==> src/rtl/spi_slave_regfile.sv <==
// ----------------------------------------------------------------------------
// spi_slave_regfile : SPI responder exposing NREG 8-bit registers (SCK domain)
// Rev 1.0 - initial release
// ----------------------------------------------------------------------------
`default_nettype none

module spi_slave_regfile #(
  parameter int NREG = 16
) (
  input  logic              SCK,
  input  logic              reset,
  input  logic              SSB,
  input  logic              MOSI,
  output logic              MISO,
  output logic [NREG*8-1:0] reg_out,
  output logic              wr_strobe,
  output logic [6:0]        wr_addr,
  output logic [7:0]        wr_data,
  output logic              frame_end
);

  localparam logic [1:0] S_IDLE  = 2'd0;
  localparam logic [1:0] S_CMD   = 2'd1;
  localparam logic [1:0] S_WDATA = 2'd2;
  localparam logic [1:0] S_RDATA = 2'd3;

  logic [1:0] state;
  logic [2:0] bit_cnt;
  logic [6:0] shift_in;
  logic [7:0] shift_out;
  logic [6:0] addr;
  logic       blocked;
  logic       active;

  logic [7:0] byte_in;
  logic       byte_done;
  logic       addr_ok;
  logic [6:0] rd_addr;
  logic [7:0] rd_data;

  assign byte_in   = {shift_in, MOSI};
  assign byte_done = (bit_cnt == 3'd7);
  assign addr_ok   = ({1'b0, addr} < 8'(NREG));
  assign MISO      = (state == S_RDATA) ? shift_out[7] : 1'b0;

  // Read port: the command byte supplies the first address, later loads use addr+1
  always_comb begin
    rd_addr = (state == S_CMD) ? byte_in[6:0] : addr + 7'd1;
    rd_data = 8'h00;
    for (int k = 0; k < NREG; k++) begin
      if (rd_addr == 7'(k)) rd_data = reg_out[8*k +: 8];
    end
  end

  always_ff @(posedge SCK) begin
    if (!reset) begin
      state     <= S_IDLE;
      bit_cnt   <= 3'd0;
      shift_in  <= 7'd0;
      shift_out <= 8'd0;
      addr      <= 7'd0;
      blocked   <= 1'b1;
      active    <= 1'b0;
      reg_out   <= '0;
      wr_strobe <= 1'b0;
      wr_addr   <= 7'd0;
      wr_data   <= 8'd0;
      frame_end <= 1'b0;
    end else begin
      wr_strobe <= 1'b0;
      frame_end <= 1'b0;
      if (SSB) begin
        state     <= S_IDLE;
        bit_cnt   <= 3'd0;
        shift_in  <= 7'd0;
        shift_out <= 8'd0;
        blocked   <= 1'b0;
        frame_end <= active;
        active    <= 1'b0;
      end else if (!blocked) begin
        // blocked holds off the tail of a frame interrupted by reset
        active   <= 1'b1;
        bit_cnt  <= bit_cnt + 3'd1;
        shift_in <= byte_in[6:0];
        case (state)
          S_IDLE: state <= S_CMD;
          S_CMD: begin
            if (byte_done) begin
              addr <= byte_in[6:0];
              if (byte_in[7]) begin
                state     <= S_RDATA;
                shift_out <= rd_data;
              end else begin
                state <= S_WDATA;
              end
            end
          end
          S_WDATA: begin
            if (byte_done) begin
              addr <= addr + 7'd1;
              if (addr_ok) begin
                wr_strobe <= 1'b1;
                wr_addr   <= addr;
                wr_data   <= byte_in;
              end
              for (int k = 0; k < NREG; k++) begin
                if (addr == 7'(k)) reg_out[8*k +: 8] <= byte_in;
              end
            end
          end
          default: begin
            if (byte_done) begin
              addr      <= addr + 7'd1;
              shift_out <= rd_data;
            end else begin
              shift_out <= {shift_out[6:0], 1'b0};
            end
          end
        endcase
      end
    end
  end

endmodule

`default_nettype wire
==> config.mk <==
export PLATFORM = asap7
export DESIGN_NAME = spi_slave_regfile
export DESIGN_NICKNAME = d
export VERILOG_FILES = /design/src/rtl/spi_slave_regfile.sv
export SDC_FILE = /design/constraint.sdc
export NUM_CORES = 1
export LEC_CHECK = 0
export ABC_AREA = 1
export BUFFER_PORTS_ARGS = -buffer_cell BUFx4_ASAP7_75t_R
export CAP_MARGIN = 20
export CORE_MARGIN = 1
export CORE_UTILIZATION = 40
export CORNER = TC
export CTS_BUF_LIST = BUFx8_ASAP7_75t_R
export DETAILED_ROUTE_END_ITERATION = 7
export PLACE_DENSITY = 0.64
export SKIP_CTS_REPAIR_TIMING = 1
export SLEW_MARGIN = 40
export SYNTH_ARGS = -nofsm -noshare
export SYNTH_HDL_FRONTEND = slang
export SYNTH_SLANG_ARGS = --single-unit
==> constraint.sdc <==
# times in ps, capacitances in fF
create_clock -name SCK -period 820 [get_ports SCK]
set_input_delay 0 -clock SCK [delete_from_list [all_inputs] [get_ports SCK]]
set_output_delay 0 -clock SCK [all_outputs]
set_load 1 [all_outputs]
==> summary.md, run 1 <==
| Metric | Value |
|---|---|
| Outcome | `finished, final reports clean` |
| Longest Clk Path Bufs | `2` |
| Synth Cell Area | `around 130 um^2` |
| Fin Hold WS | `3.063 ps` |
| Crit Path Max Fanout | `11` |
| Finished Cell Area | `between 100 and 150 um^2` |
| H-Tree Depth | `4` |
| M3 routed WL | `1406 um` |
| VDD IR max | `1335 uV` |
| Power per Cell Area | `3158 mW/mm^2` |
| Initial Utilization | `0.4083` |
| Crit. End Element | `flip-flop` |
| DRC Markers | `0` |
| GRT Util Overall | `0.09516` |
| Fin crit period | `487.7 ps` |
| Row Count | `65` |
| Worst min path class | `input pin to flip-flop` |
| Worst slew pin tran | `175.1 ps` |
| Max-Cap Viols | `0` |
| Latest clock arrival within the worst-skew pair | `67 ps` |
| Filler instances | `1631` |
| Final ANT Viol Nets | `0` |
| LEAKAGE | `163.3 nW` |
| Synth unique cells | `36` |
| M2 WL | `1354 um` |
| Largest stage delay on the critical path | `91 ps` |
| Die height | `19.87 um` |
| Clock Tree Root | `BUFx8` |
| FF+latch count, synth | `174` |
| Area of the multi-input gates | `62.50 um^2` |
| Routability Congestion | `roughly 0.6` |
| Switching portion of total power | `0.2581` |
| DIE AREA | `approximately 400 um^2` |
| Die Wd | `19.87 um` |
| TNS Setup | `0 ps` |
| M4 wire length | `around 270 um` |
| Peak Freq | `just over 2 GHz` |
| Total CTS buffers | `17` |
| Top_reg_cell synth | `DFFHQNx1` |
| Synthesized netlist cell count | `just over 1000` |
| Clock network power share | `0.413` |
| RSZ-0062 raised after global routing | `no` |
| Hold depth | `3` |
| Final Max Tran Viols | `0` |
| I/O pin count | `150` |
| Int Pwr | `0.3449 mW` |
| Synth Area per Inst | `0.1230 um^2` |
| Crit path launch type | `flip-flop` |
| Core area | `312.7 um^2` |
| # clock sinks | `174` |
| Comb pwr share | `0.046` |
| CTS tree | `done` |
| Final net count | `1149` |
| Gr ovfl total | `0` |
| PortBufs | `149` |
| 1st-iter DRT viols | `~280` |
| R2R cell count | `13` |
| Sequential Area | `50.74 um^2` |
| WP depth | `13` |
| Mapped Nets | `1042` |
| Area post-placement | `around 140 um^2` |
| CP max-delay cell | `DFFHQNx1` |
| Buffers and inverters on the worst path | `1` |
| Final WL | `3125 um` |
| CP Class | `flip-flop to flip-flop` |
| Routed vias | `9411` |
| Drt wl/cell | `2.426 um` |
| Vias per std cell | `7.307` |
| CP top delay family | `simple AND/OR/NAND/NOR gates` |
| First-pass GRT wire length | `4626 um` |
| Finish-stage setup viols | `0` |
| Asr flop ratio synth | `0` |
| Worst rel slew slack | `0.4528` |
| Pre-antenna DRT Iters | `4` |
| Diodes inserted | `0` |
| Largest net degree at the start of global routing | `76` |
| Part of the cycle the worst path needs | `0.5948` |
| HPWL after detailed placement | `2249 um` |
| WP data required | `approximately 870 ps` |
| Area Growth Syn to Fin | `15.33%` |
| Endpoints failing hold | `0` |
| Sequential Power Share | `0.541` |
| CP Cell Sequence | `INVx1 -> NOR2x1 -> OAI21x1 -> NOR2x1 -> NAND3x2 -> NOR2x2 -> NAND2x1 -> AND5x1 -> AOI21x1 -> OAI21x1 -> AOI21x1 -> OAI21x1 -> AOI21x1` |
| Yosys Warn Count | `1` |
| Vias in the first global route | `8023` |
| Clk pin slew, worst setup/hold paths | `21 ps` |
| Clock skew | `7.724 ps` |
| Proportion of layout cells with a drive suffix above 1 | `0.3687` |
| Part of the Yosys area used for sequential elements | `0.3974` |
| Net switching power | `around 0.12 mW` |
| Crit path DAT | `541 ps` |
==> layout make-up <==
cell class / instances / area share
clock buffer: 19 / 0.02257
clock inverter: 13 / 0.01168
inverter: 197 / 0.05989
multi-input combinational: 595 / 0.4244
sequential: 174 / 0.3445
tap: 130 / 0.02574
timing repair buffer: 160 / 0.1112
==> per-layer routing <==
layer  part of all wire  GRT usage
M6                    0          0
M5                0.030    0.02289
M3                 0.45     0.1753
M7                    0          0
M4                0.087    0.02222
M2                 0.43     0.2450
==> per-stage QoR <==
stage               worst slack, ps  power, mW  utilization  instances
global placement              352.0     0.2824       0.4513       1246
floorplan                     427.3     0.2800            -       1038
global route                  310.4     0.4730       0.4709       1288
finish                        332.3     0.4651       0.4709       1288
detailed placement            349.8     0.2826       0.4521       1248
CTS                           340.2     0.4649       0.4682       1280
==> registers in the layout, summed over array words and instances, names as in the netlist <==
name / count
state: 2
reg_out: 128
frame_end: 1
shift_in: 7
blocked: 1
bit_cnt: 3
addr: 7
wr_addr: 7
shift_out: 8
wr_data: 8
wr_strobe: 1
active: 1
==> power groups by stage <==
stage | Combinational [mW] | Clock, mW | Sequential, mW
floorplan | 0.0184 | 0 | 0.262
global placement | 0.0203 | 0 | 0.262
detailed placement | 0.0205 | 0 | 0.262
CTS | 0.0206 | 0.192 | 0.252
global route | 0.0224 | 0.199 | 0.252
finish | 0.0213 | 0.192 | 0.252
==> cells in the final DEF (no fill, tap or decap), types with 19 or more instances in the layout <==
master / netlist / routed
BUFx4: 0 / 149
OAI21x1: 26 / 26
AOI21x1: 28 / 28
AO21x1: 25 / 25
NOR2x1: 20 / 20
OR3x1: 19 / 19
BUFx8: 0 / 19
INVx1: 189 / 190
NAND2x1: 181 / 181
DFFHQNx1: 174 / 174
OA211x2: 122 / 122
OA21x2: 63 / 63
==> cells in the mapped netlist, types with 2 or more instances <==
library cell  number  area, um^2
AND2x2            16       1.400
AND2x4             3      0.4374
AND3x1            14       1.225
AND5x1             7      0.8165
AO21x1            25       2.187
AO21x2             2      0.2041
AO221x1            6      0.8748
AO22x1            15       1.968
AOI21x1           28       3.266
AOI22x1            7       1.021
BUFx2             66       4.811
BUFx6f             5      0.7290
DFFHQNx1         174       50.74
INVx1            189       8.267
INVx2              5      0.2916
INVx4              3      0.2624
NAND2x1          181       15.83
NAND2x2            6      0.8748
NAND3x1            3      0.4811
NAND3x2            2      0.5832
NOR2x1            20       1.750
NOR2x2            10       1.458
NOR3x1             8       1.283
OA211x2          122       14.23
OA21x2            63       6.430
OAI21x1           26       3.033
OR3x1             19       1.662
OR3x2              2      0.2041
OR4x1              3      0.3062
OR5x1              2      0.2333
==> final timing paths <==
| check | slack [ps] | end | from |
|---|---|---|---|
| worst min-delay path | 3 | shift_in[0]$_SDFFE_PP0N_ | MOSI |
| worst min register to register | 64 | wr_addr[5]$_SDFFE_PN0P_ | wr_addr[5]$_SDFFE_PN0P_ |
| worst max-delay path | 332 | shift_out[7]$_SDFFE_PP0P_ | addr[2]$_SDFFE_PN0P_ |
| worst max register to register | 332 | shift_out[7]$_SDFFE_PP0P_ | addr[2]$_SDFFE_PN0P_ |
==> worst min-delay path, cell delays in order <==
cell	delay, ps
BUFx2	15
BUFx4	38
OA21x2	29
==> cells by family (layout without fill, tap and decap cells) <==
group | Yosys count | after routing | synth area share
AND/OR/NAND/NOR | 297 | 297 | 0.2243
AO/OA/AOI/OAI | 296 | 296 | 0.2626
buffers and inverters | 269 | 389 | 0.1132
flip-flops | 174 | 174 | 0.3974
XOR/XNOR | 2 | 2 | 0.002626
Power figures use the tool's default switching activity.
==> inputs of run 2 (changes only) <==
--- a/config.mk
+++ b/config.mk
@@ -13,7 +13,7 @@
 export CORNER = TC
 export CTS_BUF_LIST = BUFx8_ASAP7_75t_R
 export DETAILED_ROUTE_END_ITERATION = 7
-export PLACE_DENSITY = 0.64
+export PLACE_DENSITY = 0.66
 export SKIP_CTS_REPAIR_TIMING = 1
 export SLEW_MARGIN = 40
 export SYNTH_ARGS = -nofsm -noshare
==> constraint.sdc (replaced) <==
# times in ps, capacitances in fF
create_clock -name SCK -period 390 [get_ports SCK]
set_input_delay 0 -clock SCK [delete_from_list [all_inputs] [get_ports SCK]]
set_output_delay 0 -clock SCK [all_outputs]
set_load 1 [all_outputs]
==> summary.md, run 2 (synthesized netlist as in run 1, its figures left out) <==
| Metric | Value |
|---|---|
| Die Wd | `between 15 and 20 um` |
| Clock Tree Root | `BUFx8` |
| Sequential Area | `50.75 um^2` |
| Most common cell on crit path | `AOI21x1` |
| Crit. End Element | `flip-flop` |
| Total CTS buffers | `17` |
| Area post-placement | `between 100 and 150 um^2` |
| Final Max Tran Viols | `0` |
| Endpoints failing hold | `0` |
| Finish-stage setup viols | `8` |
| Area Growth Syn to Fin | `20.13%` |
| Most frequent cells in the layout | `INVx1, NAND2x1, DFFHQNx1` |
| Overall power | `a little under 1 mW` |
| Worst rel slew slack | `0.4320` |
| DRC Markers | `0` |
| DIE AREA | `roughly 390 um^2` |
| Initial Utilization | `0.4083` |
| Row Count | `65` |
| Power per Cell Area | `6324 mW/mm^2` |
| GRT Util Overall | `0.09625` |
| R2R cell count | `15` |
| TNS Setup | `-159.6 ps` |
| Drt wl/cell | `2.339 um` |
| VDD IR max | `2666 uV` |
| CP Class | `flip-flop to flip-flop` |
| Final WS setup | `-25.20 ps` |
| Largest Register | `reg_out` |
| Failing checks | `negative setup slack` |
| H-Tree Depth | `4` |
| 1st-iter DRT viols | `215` |
| Crit Path Max Fanout | `9` |
| Vias in the first global route | `between 8000 and 9000` |
| Core area | `312.7 um^2` |
| Fin crit period | `415.2 ps` |
| Worst slew pin tran | `approximately 180 ps` |
| Final WL | `3153 um` |
| Crit path launch type | `flip-flop` |
| I/O pin count | `150` |
| Clock skew | `7.343 ps` |
| First-pass GRT wire length | `4697 um` |
| Longest Clk Path Bufs | `2` |
| WP data required | `around 450 ps` |
| Largest registers | `reg_out (128), shift_out (8), wr_data (8)` |
| Part of the cycle the worst path needs | `1.065` |
| CTS tree | `done` |
| Peak Freq | `2.408 GHz` |
| Diodes inserted | `0` |
| Vias per std cell | `7.020` |
| CP max-delay cell | `DFFHQNx1` |
| Routability Congestion | `0.5993` |
| Die height | `19.87 um` |
| PortBufs | `roughly 150` |
| Outcome | `finished, violations left` |
| # clock sinks | `174` |
| Filler instances | `1581` |
| Commonest non-fill, non-tap cell in the layout | `INVx1` |
| Worst min path class | `input pin to flip-flop` |
| LEAKAGE | `176.5 nW` |
| Routed vias | `9463` |
| Finished Cell Area | `roughly 150 um^2` |
| Final ANT Viol Nets | `0` |
| Max reg flops | `approximately 130` |
| Pre-antenna DRT Iters | `4` |
| Final Util | `0.4905` |
| Crit path DAT | `470 ps` |
| Gr ovfl total | `0` |
| Latest clock arrival within the worst-skew pair | `68 ps` |
| Final net count | `1209` |
| HPWL after detailed placement | `2293 um` |
| Largest stage delay on the critical path | `74 ps` |
| Area of the multi-input gates | `62.56 um^2` |
| Fin Hold WS | `~10 ps` |
| CP Cell Sequence | `INVx4 -> NAND2x2 -> NOR2x1 -> AOI21x1 -> NOR2x2 -> BUFx3 -> NAND3x1 -> INVx4 -> AOI22x1 -> AND5x1 -> AOI21x1 -> OAI21x1 -> AOI21x1 -> OAI21x1 -> AOI21x1` |
| Clk pin slew, worst setup/hold paths | `20 ps` |
| RSZ-0062 raised after global routing | `yes` |
| Largest net degree at the start of global routing | `138` |
| Hold depth | `3` |
| Max-Cap Viols | `0` |
| Proportion of layout cells with a drive suffix above 1 | `0.4023` |
-- run 2: cell types whose count changed in the layout (fill, tap and decap cells not counted), sizes merged --
cell / delta
BUF: +59
CKINVDC: +1
-- run 2: cell type report --
class | instances | share of cell area
flip-flops and latches | 174 | 0.3309
multi-input cells | 595 | 0.4079
clock buffers | 18 | 0.02053
repair buffers | 220 | 0.1457
clock inverters | 14 | 0.01264
well taps | 130 | 0.02471
inverters | 197 | 0.05769
-- run 2: metrics by stage --
stage | worst slack (ps) | std cells
floorplan | -2.688 | 1038
global placement | -17.00 | 1306
detailed placement | -19.61 | 1306
CTS | -27.09 | 1338
global route | -41.47 | 1348
finish | -25.20 | 1348
-- run 2: path summary, 6_finish.rpt --
kind / start / end / slack (ps)
max: state[0]$_SDFFE_PP0P_ / shift_out[1]$_SDFFE_PP0P_ / -25
min: MOSI / wr_data[0]$_SDFFE_PN0P_ / 10
max reg2reg: state[0]$_SDFFE_PP0P_ / shift_out[1]$_SDFFE_PP0P_ / -25
min reg2reg: wr_addr[4]$_SDFFE_PN0P_ / wr_addr[4]$_SDFFE_PN0P_ / 64
-- run 2: where the power goes --
part           switching, mW  internal [mW]  leakage [nW]
registers            0.00113          0.528          38.1
clock network          0.213          0.176          5.87
logic                 0.0337         0.0183           132
total                  0.248          0.722           176
-- run 2: routing by layer --
| layer | vias up | wire (um) | part of all wire | track usage |
|---|---|---|---|---|
| M7 | - | 0 | 0 | 0 |
| M6 | 0 | 0 | 0 | 0 |
| M5 | 2 | 90 | 0.029 | 0.02153 |
| M4 | 112 | 256 | 0.081 | 0.02343 |
| M3 | 500 | 1497 | 0.47 | 0.1862 |
| M2 | 5128 | 1308 | 0.41 | 0.2377 |
| M1 | 3721 | - | - | - |
-- run 2: critical path, delay by kind of cell, from the launching register on --
kind / cells / cell delay [ps]
and+or+nand+nor: 5 / 150
AOI/OAI and AO/OA: 7 / 115
DFF: 1 / 74
buffers and inverters: 3 / 61
==> inputs of run 3 (changes only) <==
--- a/config.mk
+++ b/config.mk
@@ -13,7 +13,7 @@
 export CORNER = TC
 export CTS_BUF_LIST = BUFx8_ASAP7_75t_R
 export DETAILED_ROUTE_END_ITERATION = 7
-export PLACE_DENSITY = 0.66
+export PLACE_DENSITY = 0.61
 export SKIP_CTS_REPAIR_TIMING = 1
 export SLEW_MARGIN = 40
 export SYNTH_ARGS = -nofsm -noshare
==> summary.md, run 3 (synthesized netlist as in run 1, its figures left out) <==
| Metric | Value |
|---|---|
| H-Tree Depth | `4` |
| Max-Cap Viols | `0` |
| Part of the cycle the worst path needs | `1.067` |
| Worst slew pin tran | `175.2 ps` |
| Routed vias | `9654` |
| Failing checks | `negative setup slack` |
| Clock Tree Root | `BUFx8` |
| R2r endpoint | `shift_out[7]$_SDFFE_PP0P_` |
| Initial Utilization | `0.4083` |
| Hold wc startpoint | `MOSI` |
| Crit path DAT | `roughly 470 ps` |
| Finish-stage setup viols | `8` |
| WP depth | `16` |
| Total CTS buffers | `17` |
| M4 wire length | `239 um` |
| Final ANT Viol Nets | `0` |
| DIE AREA | `394.7 um^2` |
| Core area | `312.7 um^2` |
| VDD IR max | `2463 uV` |
| Die height | `just under 20 um` |
| Largest Register | `reg_out` |
| Gr ovfl total | `0` |
| HPWL after detailed placement | `2339 um` |
| Drt wl/cell | `2.395 um` |
| Worst rel slew slack | `0.4525` |
| Proportion of layout cells with a drive suffix above 1 | `0.4090` |
| Hold depth | `3` |
| Worst min path class | `input pin to flip-flop` |
| RSZ-0062 raised after global routing | `yes` |
| CP Class | `flip-flop to flip-flop` |
| Crit path launch type | `flip-flop` |
| Commonest non-fill, non-tap cell in the layout | `INVx1` |
| Peak Freq | `2.404 GHz` |
| Fin crit period | `between 400 and 500 ps` |
| Largest net degree at the start of global routing | `between 100 and 150` |
| 1st-iter DRT viols | `232` |
| Max reg flops | `128` |
| CP max-delay cell | `DFFHQNx1` |
| Most frequent cells in the layout | `INVx1, NAND2x1, DFFHQNx1` |
| Final Max Tran Viols | `0` |
| Pre-antenna DRT Iters | `4` |
| Vias per std cell | `approximately 7.1` |
| Vias in the first global route | `8576` |
| Buffers and inverters on the worst path | `3` |
| Die Wd | `roughly 20 um` |
| Clk pin slew, worst setup/hold paths | `~19 ps` |
| Row Count | `65` |
| Largest registers | `reg_out (128), shift_out (8), wr_data (8)` |
| Diodes inserted | `0` |
| LEAKAGE | `177.6 nW` |
| I/O pin count | `150` |
| Latest clock arrival within the worst-skew pair | `66 ps` |
| R2r setup slk | `-26 ps` |
| PortBufs | `149` |
| Crit. End Element | `flip-flop` |
| Routability Congestion | `0.5741` |
| M3 routed WL | `1574 um` |
| Largest stage delay on the critical path | `between 50 and 60 ps` |
| Final WS setup | `-25.96 ps` |
| Clock skew | `5.537 ps` |
| Outcome | `finished, violations left` |
| Power per Cell Area | `6263 mW/mm^2` |
| CTS tree | `done` |
| DRC Markers | `0` |
| CP Cell Sequence | `BUFx6f -> INVx4 -> NOR2x2 -> NAND2x2 -> OAI21x1 -> NAND2x2 -> NOR3x1 -> NAND3x1 -> INVx2 -> AOI22x1 -> AND5x1 -> AOI21x1 -> OAI21x1 -> AOI21x1 -> OAI21x1 -> AOI21x1` |
| M2 WL | `1332 um` |
| CP top delay family | `simple AND/OR/NAND/NOR gates` |
| WHS Endpoint | `shift_in[0]$_SDFFE_PP0N_` |
| First-pass GRT wire length | `4814 um` |
| Area Growth Syn to Fin | `20.07%` |
| Final net count | `1217` |
| Finished Cell Area | `153.3 um^2` |
| # clock sinks | `174` |
| Final WL | `3245 um` |
| Final Util | `0.4903` |
| R2R Path Start | `state[1]$_SDFFE_PP0P_` |
| Endpoints failing hold | `0` |
| GRT Util Overall | `0.09930` |
| Crit Path Max Fanout | `7` |
| R2R cell count | `16` |
| Area post-placement | `between 100 and 150 um^2` |
| Longest Clk Path Bufs | `2` |
| WP data required | `447 ps` |
[run 3: changes by cell type in the layout (fill, tap and decap cells not counted), sizes merged]
cell	previous run	this run
INV	208	210
BUF	238	245
CKINVDC	3	0
NAND2	187	188
[run 3: per-layer routing]
layer | global-route usage | share of wire | up-vias
M1 | - | - | 3736
M2 | 0.2409 | 0.41 | 5273
M3 | 0.1964 | 0.49 | 527
M4 | 0.02122 | 0.074 | 118
M5 | 0.02457 | 0.031 | 0
M6 | 0 | 0 | 0
M7 | 0 | 0 | -
[run 3: layout make-up]
class | instances | area, um^2
well taps | 130 | 3.791
inverters | 197 | 8.850
clock buffers | 18 | 3.149
multi-input cells | 596 | 63.07
flip-flops and latches | 174 | 50.75
fillers | 1608 | 159.4
repair buffers | 227 | 22.57
clock inverters | 13 | 1.137
[run 3: per-stage QoR]
| stage | cells | setup WS (ps) | setup TNS [ps] | hold slack, ps | power (mW) |
|---|---|---|---|---|---|
| after floorplan | 1038 | -2.688 | -18.99 | 2.559 | 0.5887 |
| after global placement | 1311 | -10.73 | -62.89 | 31.34 | 0.5990 |
| after detailed placement | 1311 | -15.21 | -108.8 | 31.02 | 0.5991 |
| after CTS | 1342 | -21.80 | -159.3 | -42.79 | 0.9619 |
| after global routing | 1355 | -35.81 | -240.5 | 1.942 | 0.9792 |
| final | 1355 | -25.96 | -161.4 | 3.615 | 0.9603 |
[run 3: worst max-delay path by stage]
stage,endpoint,slack (ps),startpoint
2_1_floorplan,shift_out[1]$_SDFFE_PP0P_,-3,state[0]$_SDFFE_PP0P_
3_3_place_gp,shift_out[0]$_SDFFE_PP0P_,-11,state[0]$_SDFFE_PP0P_
3_5_place_dp,shift_out[5]$_SDFFE_PP0P_,-15,state[0]$_SDFFE_PP0P_
4_1_cts,shift_out[5]$_SDFFE_PP0P_,-22,state[0]$_SDFFE_PP0P_
5_1_grt,shift_out[7]$_SDFFE_PP0P_,-36,state[1]$_SDFFE_PP0P_
6_report,shift_out[7]$_SDFFE_PP0P_,-26,state[1]$_SDFFE_PP0P_
[run 3: report_power, final]
part	switching, mW	internal [mW]
Sequential	0.00114	0.528
Clock	0.207	0.173
Combinational	0.0340	0.0166
Total	0.242	0.718
[run 3: worst register-to-register path, stage delays in order (launching register included)]
cell	delay, ps
DFFHQNx1	55
BUFx6f	26
INVx4	10
NOR2x2	22
NAND2x2	18
OAI21x1	30
NAND2x2	23
NOR3x1	20
NAND3x1	31
INVx2	28
AOI22x1	23
AND5x1	47
AOI21x1	17
OAI21x1	18
AOI21x1	13
OAI21x1	15
AOI21x1	11
